==> src/rtl/bam_pkg.sv <==
// Shared types and helpers for the BAM8 error monitor.
// Operand widths, FSM states and saturating arithmetic.
package bam_pkg;

    localparam int BAM_W  = 8;
    localparam int BAM_PW = 2 * BAM_W;

    typedef enum logic [1:0] {
        IDLE,
        RUN,
        DRAIN,
        DONE
    } state_t;

    // Unsigned add clamped to 2^width - 1 (width 1..64).
    function automatic logic [63:0] sat_add(
        input logic [63:0] acc,
        input logic [63:0] inc,
        input int unsigned width
    );
        logic [63:0] lim;
        logic [64:0] s;
        lim = (64'd1 << width) - 64'd1;
        s   = {1'b0, acc} + {1'b0, inc};
        if (s > {1'b0, lim}) begin
            return lim;
        end
        return s[63:0];
    endfunction

endpackage

==> src/rtl/bam_err_pipe.sv <==
// Two-stage exact-product / absolute-difference pipeline.
// Stage 1 forms a*b, stage 2 forms |exact - approx|.
module bam_err_pipe
    import bam_pkg::*;
#(
    parameter int W = BAM_W
) (
    input  logic           clk,
    input  logic           rst,
    input  logic           accept,
    input  logic [W-1:0]   a,
    input  logic [W-1:0]   b,
    input  logic [2*W-1:0] approx,
    output logic           v1,
    output logic           v2,
    output logic [2*W-1:0] diff,
    output logic [W-1:0]   a2,
    output logic [W-1:0]   b2
);

    logic [2*W-1:0] exact1;
    logic [2*W-1:0] approx1;
    logic [W-1:0]   a1;
    logic [W-1:0]   b1;

    // Valid bits follow the sample through both stages.
    always_ff @(posedge clk) begin
        if (rst) begin
            v1 <= 1'b0;
            v2 <= 1'b0;
        end else begin
            v1 <= accept;
            v2 <= v1;
        end
    end

    // Stage 1: capture the sample and its exact product.
    always_ff @(posedge clk) begin
        if (accept) begin
            exact1  <= {{W{1'b0}}, a} * {{W{1'b0}}, b};
            approx1 <= approx;
            a1      <= a;
            b1      <= b;
        end
    end

    // Stage 2: magnitude of the error, either sign.
    always_ff @(posedge clk) begin
        if (v1) begin
            if (exact1 >= approx1) begin
                diff <= exact1 - approx1;
            end else begin
                diff <= approx1 - exact1;
            end
            a2 <= a1;
            b2 <= b1;
        end
    end

endmodule

==> src/rtl/bam8_err_monitor.sv <==
// Run-based error statistics for the BAM8 multiplier.
// FSM sequences runs; accumulators fold in stage-2 results.
module bam8_err_monitor
    import bam_pkg::*;
#(
    parameter int W     = BAM_W,
    parameter int CNT_W = 16,
    parameter int SUM_W = 32
) (
    input  logic             clk,
    input  logic             rst,
    input  logic             start,
    input  logic [CNT_W-1:0] num_samples,
    input  logic             in_valid,
    output logic             in_ready,
    input  logic [W-1:0]     a,
    input  logic [W-1:0]     b,
    input  logic [2*W-1:0]   approx,
    output logic             busy,
    output logic             done,
    output logic [CNT_W-1:0] err_count,
    output logic [SUM_W-1:0] sum_abs_err,
    output logic [2*W-1:0]   max_abs_err,
    output logic [W-1:0]     max_a,
    output logic [W-1:0]     max_b
);

    state_t           state;
    state_t           state_nxt;
    logic [CNT_W-1:0] remaining;
    logic             accept;
    logic             start_ok;
    logic             v1;
    logic             v2;
    logic [2*W-1:0]   diff;
    logic [W-1:0]     a2;
    logic [W-1:0]     b2;

    assign accept   = in_valid & in_ready;
    assign start_ok = start & ((state == IDLE) | (state == DONE));

    bam_err_pipe #(
        .W(W)
    ) u_pipe (
        .clk    (clk),
        .rst    (rst),
        .accept (accept),
        .a      (a),
        .b      (b),
        .approx (approx),
        .v1     (v1),
        .v2     (v2),
        .diff   (diff),
        .a2     (a2),
        .b2     (b2)
    );

    // State register.
    always_ff @(posedge clk) begin
        if (rst) begin
            state <= IDLE;
        end else begin
            state <= state_nxt;
        end
    end

    // Next-state logic; an empty run goes straight to DRAIN.
    always_comb begin
        state_nxt = state;
        case (state)
            IDLE, DONE: begin
                if (start) begin
                    state_nxt = (num_samples == '0) ? DRAIN : RUN;
                end
            end
            RUN: begin
                if (accept && remaining == CNT_W'(1)) begin
                    state_nxt = DRAIN;
                end
            end
            DRAIN: begin
                if (!v1 && !v2) begin
                    state_nxt = DONE;
                end
            end
            default: state_nxt = IDLE;
        endcase
    end

    // Outputs decoded from the state.
    always_comb begin
        in_ready = (state == RUN);
        busy     = (state == RUN) | (state == DRAIN);
        done     = (state == DONE);
    end

    // Samples left in the current run; never wraps below zero.
    always_ff @(posedge clk) begin
        if (rst) begin
            remaining <= '0;
        end else if (start_ok) begin
            remaining <= num_samples;
        end else if (accept && remaining != '0) begin
            remaining <= remaining - CNT_W'(1);
        end
    end

    // Statistics: cleared on run start, updated per stage-2 result.
    always_ff @(posedge clk) begin
        if (rst || start_ok) begin
            err_count   <= '0;
            sum_abs_err <= '0;
            max_abs_err <= '0;
            max_a       <= '0;
            max_b       <= '0;
        end else if (v2) begin
            sum_abs_err <= SUM_W'(sat_add(64'(sum_abs_err), 64'(diff), SUM_W));
            if (diff != '0 && err_count != '1) begin
                err_count <= err_count + CNT_W'(1);
            end
            if (diff > max_abs_err) begin
                max_abs_err <= diff;
                max_a       <= a2;
                max_b       <= b2;
            end
        end
    end

endmodule

==> config.mk <==
export PLATFORM = ihp-sg13g2
export DESIGN_NAME = bam8_err_monitor
export DESIGN_NICKNAME = d
export VERILOG_FILES = /design/src/rtl/bam_pkg.sv /design/src/rtl/bam_err_pipe.sv /design/src/rtl/bam8_err_monitor.sv
export SDC_FILE = /design/constraint.sdc
export NUM_CORES = 1
export LEC_CHECK = 0
export BUFFER_PORTS_ARGS = -buffer_cell sg13g2_buf_4
export CAP_MARGIN = 20
export CORE_ASPECT_RATIO = 0.6
export CORE_UTILIZATION = 50
export DETAILED_ROUTE_END_ITERATION = 16
export GPL_TIMING_DRIVEN = 0
export PLACE_DENSITY = 0.73
export SYNTH_ARGS = -nofsm -noshare
export SYNTH_HDL_FRONTEND = slang
export SYNTH_HIERARCHICAL = 1
export SYNTH_SLANG_ARGS = --single-unit
==> constraint.sdc <==
create_clock -name clk -period 2.7 [get_ports clk]
set_input_delay 0.135 -clock clk [delete_from_list [all_inputs] [get_ports clk]]
set_output_delay 0.135 -clock clk [all_outputs]
set_load 0.05 [all_outputs]
---- Word-level counts from Yosys, hierarchy flattened ----
Cells that the tools add are included.
operators by class
  add/subtract/negate cells ............... 5
  multipliers ............................. 1
  magnitude comparators ................... 3
  eq/ne operators ......................... 8
  muxes and demuxes ....................... 13
  bitwise gates (word level) .............. 4
  reduce and logical (&&, ||, !) cells .... 16
operators by type and width
  operator                                               number
  two-way mux 32 bit                                     2
  two-way mux 16 bit                                     3
  adder 32 x 16 -> 33 bit                                1
  > comparator 33 x 32 -> 1 bit (second input constant)  1
  nonzero test 16 bit                                    2
  subtractor 16 bit                                      2
  adder 16 x 1 -> 16 bit (second input constant)         1
  equality test 16 x 1 -> 1 bit (second input constant)  1
  >= comparator 16 bit                                   1
  > comparator 16 bit                                    1
  zero test 16 bit                                       1
  multiplier 8 x 8 -> 16 bit                             1
  != test 16 bit (second input constant)                 1
  subtractor 16 x 1 -> 16 bit (second input constant)    1
  two-way mux 2 bit                                      4
  one-hot mux 2 bit (3 select lines)                     1
  equality test 2 bit (second input constant)            2
  logical AND 1 bit                                      4
  != test 2 bit (second input constant)                  2
  AND reduction 2 bit                                    2
  two-way mux 1 bit                                      3
  AND reduction 3 bit                                    1
  bitwise AND 1 bit                                      2
  equality test 2 x 1 -> 1 bit (second input constant)   1
  7 further kinds                                        9
word-level totals
  flip-flop bits (word level) ............. 180
  input port bits ......................... 52
  output and inout port bits .............. 83
  word-level logic and storage cells ...... 66

---- Logic depth before layout (Yosys ltp) ----
  depth in word-level cells ............... 6
  depth in mapped cells ................... 23
  gate-level depth less buffers ........... 18

---- By module ----
The synthesis kept the hierarchy.
by module, submodules not included
  module            instances  cells each  area each (um^2)
  bam_err_pipe      1          918         12803.6
  bam8_err_monitor  1          763         11055.1

---- Worst setup path after synthesis ----
Ideal clock, no wire load.
  path kind ............................... input port to flip-flop
  start point ............................. input port a[2]
  end point ............................... register u_pipe.exact1[13]
  library setup time ...................... 118 ps
  arrival ................................. 2722 ps
  required time ........................... 2582 ps
  setup slack ............................. -140 ps
  cell stages on the path ................. 22
  path buffers ............................ 4
  cells stage by stage .................... buf_16 buf_16 a21oi_2 or3_1 a221oi_1 xor2_1 nor4_2 nor4_2 xnor2_1 a22oi_1 a221oi_1 and3_1 buf_8 a21oi_1 o21ai_1 nand4_1 nand4_1 buf_4 mux2_1 o21ai_1 xnor2_1 mux2_1
between the ends
  cells in the longest elaborated chain, start to end .. 1
ends and longest elaborated chain
  item                        line                    text
  start, declared             bam8_err_monitor.sv:16  input logic [W-1:0] a,
  multiplier 8 x 8 -> 16 bit  bam_err_pipe.sv:40      exact1 <= {{W{1'b0}}, a} * {{W{1'b0}}, b};
  end signal, assigned        bam_err_pipe.sv:40
  end, declared               bam_err_pipe.sv:21      logic [2*W-1:0] exact1;
Every way passes these cells.
A chain may end at the register's enable or synchronous reset.

---- Worst setup path in the final report ----
  start point ............................. input port b[2]
  end point ............................... register u_pipe.exact1[14]
between the ends
  cells in the longest elaborated chain, start to end .. 1
ends and longest elaborated chain
  item                        line                    text
  start, declared             bam8_err_monitor.sv:17  input logic [W-1:0] b,
  multiplier 8 x 8 -> 16 bit  bam_err_pipe.sv:40
Every way passes these cells.

==> reports/summary.log <==
qor: min_path.holdCritPathClass in -> reg
qor: synthesis.yosys_register_bits 180
qor: synthesis.postSynthCellCount 1681
qor: worst_setup_path.crit_fanout 6
qor: worst_setup_path.worstPathArrival 3300 ps
qor: route.route.final.wire_length 63700 um
qor: sta.timing.fmax 319.2 MHz
qor: status.status finished, violations left
qor: clock_tree.htree_levels 5
qor: sta.layout_setup_ws -432.7 ps
qor: clock_tree.clock_tree.root_cell sg13g2_buf_16
qor: sta.final_period_minus_worst_setup_slack 3133 ps
qor: placement.post-place-cells 2053
qor: clock_tree.cts_made_buffers 49
qor: clock_tree.cts_max_path_buffers 3
qor: placement.pre_cts_worst_setup_slack -885.3 ps
qor: placement.dp.final_hpwl 43780 um
qor: synthesis.area_of_the_mapped_netlist 23860 sq um
qor: synthesis.postSynthAreaPerCell 14.19 sq um
qor: sta.tightest_slew 354.2 ps
qor: sta.grt_setup_unrepaired true
qor: sta.timing_max_transition_violations_final 0
qor: global_route.grt_max_degree 17
qor: sta.finClkSkew 7.072 ps
qor: synthesis.synth_seq_area_share 0.3696
qor: sta.timing.final.crit_share 1.160
qor: power_and_ir_drop.max-vdd-ir-drop 11.62 mV
qor: die.floorplan.rows 44
qor: finish.number_of_nets_in_the_finished_design 2402
qor: finish.area_overhead_vs_synth 37.17%
qor: route.routed_via_density 6.078
qor: global_route.antenna_found_initial 0
qor: global_route.via_count_of_the_first_global_routing_pass 14240
qor: die.boundaryPins 135
qor: worst_setup_path.setup.worst_path.class in -> reg
qor: global_route.gr-usage-all-layers 0.1274
qor: die.floorplan.initialDensity 0.5100
qor: worst_setup_path.timing.critical_path.required 2870 ps
qor: die.die_area 64740 sq um
qor: synthesis.yosys.cell_types.count 39
qor: route.drtIter0Drc 1089
qor: sta.final-setup-viol-count 20
qor: global_route.grt_overflow 0
qor: route.ant_nets 0
qor: power_and_ir_drop.pwr_density_cell 440.2 nW/um^2
qor: die.fp.dieH 204.2 um
qor: finish.final_cell_mix 334 x sg13g2_buf_1, 180 x sg13g2_tiehi, 175 x sg13g2_dfrbpq_1
qor: placement.portBuffers 124
qor: finish.antennaDiodeCount 0
qor: sta.hold_violations 0
qor: status.violated_checks fanout limit, setup timing
qor: clock_tree.worst_skew_pair_later_pin_latency 290 ps
qor: finish.share_of_final_layout_standard_cells_stronger_than_drive_strength_1 0.1542
qor: clock_tree.clk_transition_reported_paths 20 ps
qor: clock_tree.tritoncts_clock_tree done
qor: route.remaining_drc_errors 0
qor: worst_setup_path.setup.reg_to_reg.worst_slack -380 ps
qor: placement.gpl.final_weighted_congestion 0.4928
qor: synthesis.yosys_warnings 4
qor: sta.number_of_max_fanout_violations_in_the_final_report 1
qor: route.route.detailed.wl_per_inst 26.99 um
qor: global_route.wire_length_of_the_first_global_routing_pass 97520 um
qor: finish.filler_cell_count 2134
qor: worst_setup_path.start_kind input port
qor: clock_tree.num_clock_sinks 180
qor: die.coreArea 46780 sq um
qor: finish.final_common_cell sg13g2_buf_1
qor: die.number_of_tap_cells_inserted 0
qor: synthesis.postSynth.topFlopCell sg13g2_dfrbpq_1
qor: route.detailroute.via_count 14350
qor: power_and_ir_drop.leakagePower 1154 nW
qor: die.die_width 317.0 um
qor: job.cap_viol_max_count 0
qor: finish.layout.cells.non_filler 2360
qor: sta.relSlewSlack 0.8588
qor: worst_setup_path.endpoint_kind flop
qor: route.detailedRoute.firstPassIterationCount 5
power by group:
part | internal, mW | total, mW | switching (mW)
clock network | 2.64 | 3.68 | 1.04
logic | 2.83 | 5.93 | 3.10
registers | 4.50 | 4.80 | 0.300
total | 9.96 | 14.4 | 4.44
routing by layer:
metal,wire length (um),track usage
Metal5,112,0
Metal2,29510,0.2893
Metal3,29400,0.2136
Metal4,4673,0.01577
path summary, 6_finish.rpt:
check             cells past startpoint           endpoint         startpoint
setup / recovery                     27  u_pipe/exact1[14]               b[2]
hold reg to reg                       2           max_a[6]           max_a[6]
setup reg to reg                     29    u_pipe/diff[12]  u_pipe/approx1[0]
hold / removal                        3  u_pipe/approx1[4]          approx[4]
per-stage QoR:
step	hold WS (ps)	TNS (ps)	area [sq um]	util	total power, mW
floorplan	187.8	-259.5	25160	-	7.809
global placement	281.7	-5953	26960	0.5762	8.620
detailed placement	282.8	-10620	27470	0.5871	8.861
CTS	4.465	-1675	32450	0.6936	13.70
global route	5.125	-8925	32730	0.6996	15.10
finish	35.01	-5488	32730	0.6996	14.41
state kept, by name (all words and copies together) (netlist names):
register and cells:
sum_abs_err 32, err_count 16, max_abs_err 16, remaining 16
u_pipe/approx1 16, u_pipe/diff 16, u_pipe/exact1 16, max_a 8
max_b 8, u_pipe/a1 8, u_pipe/a2 8, u_pipe/b1 8
u_pipe/b2 8, state 2, u_pipe/v1 1, u_pipe/v2 1
critical path, stage by stage:
cell             delay [ps]
sg13g2_buf_8             50
sg13g2_buf_8             70
sg13g2_buf_16            60
sg13g2_nand4_1          130
sg13g2_o21ai_1           90
sg13g2_buf_2            130
sg13g2_xnor2_1          160
sg13g2_a21o_1           140
sg13g2_nand3_1          120
sg13g2_buf_1            100
sg13g2_a221oi_1         160
sg13g2_buf_2            130
sg13g2_o21ai_1          100
sg13g2_a21oi_2          170
sg13g2_buf_1            110
sg13g2_nand3_1          130
sg13g2_buf_1            100
sg13g2_and4_1            80
sg13g2_nor4_2           160
sg13g2_o21ai_1          150
sg13g2_nand4_1           90
sg13g2_nand4_1          140
sg13g2_buf_4            120
sg13g2_nor4_2           170
sg13g2_nor3_2            80
sg13g2_xnor2_1           90
sg13g2_mux2_1           120
cell type report:
| cell class | instances | area (sq um) | share of cell area |
|---|---|---|---|
| Buffer | 124 | 1457 | 0.04452 |
| Timing Repair Buffer | 445 | 4824 | 0.1474 |
| Multi-Input combinational cell | 1313 | 13710 | 0.4190 |
| Sequential cell | 180 | 8827 | 0.2697 |
| Clock inverter | 12 | 65.32 | 0.001996 |
| Inverter | 57 | 312.1 | 0.009535 |
| Clock buffer | 49 | 2223 | 0.06791 |
| Tie cell | 180 | 1306 | 0.03992 |
synthesized netlist by cell type (7+ instances only):
master	count	share of area
sg13g2_a22oi_1	19	0.0086
sg13g2_nor2_1	155	0.047
sg13g2_nor2b_1	60	0.023
sg13g2_a221oi_1	25	0.015
sg13g2_and2_1	51	0.019
sg13g2_nand3b_1	8	0.0043
sg13g2_buf_2	20	0.0076
sg13g2_dfrbpq_1	180	0.37
sg13g2_inv_1	57	0.013
sg13g2_nand2b_1	45	0.017
sg13g2_xor2_1	57	0.035
sg13g2_and3_1	14	0.0075
sg13g2_buf_1	83	0.025
sg13g2_a21o_1	19	0.010
sg13g2_buf_4	13	0.0079
sg13g2_o21ai_1	141	0.054
sg13g2_and4_1	7	0.0043
sg13g2_a21oi_1	119	0.045
sg13g2_nor3_1	60	0.023
sg13g2_nor4_1	25	0.011
sg13g2_or2_1	27	0.010
sg13g2_nand3_1	71	0.027
sg13g2_xnor2_1	98	0.060
sg13g2_buf_8	11	0.011
sg13g2_mux2_1	74	0.056
sg13g2_nand2_1	187	0.057
sg13g2_nand4_1	25	0.011
cells by family (layout without fill, tap and decap cells):
kind of cell	Yosys count	in the layout	synth area share
flip-flops	180	180	0.3696
AO/OA/AOI/OAI	329	329	0.1365
AND/OR/NAND/NOR	755	755	0.2743
multiplexers	74	74	0.05628
buffers and inverters	186	687	0.06844
other	2	180	0.0006084
XOR/XNOR	155	155	0.09430
timing repair:
item,CTS,global route
hold buffers,5,1
pin swaps,78,83
setup buffers,260,91
hold endpoints to repair,6,1
endpoints found under the setup margin,20,25
gates resized for setup,112,55
No activity file was read; power rests on OpenSTA's default activity.
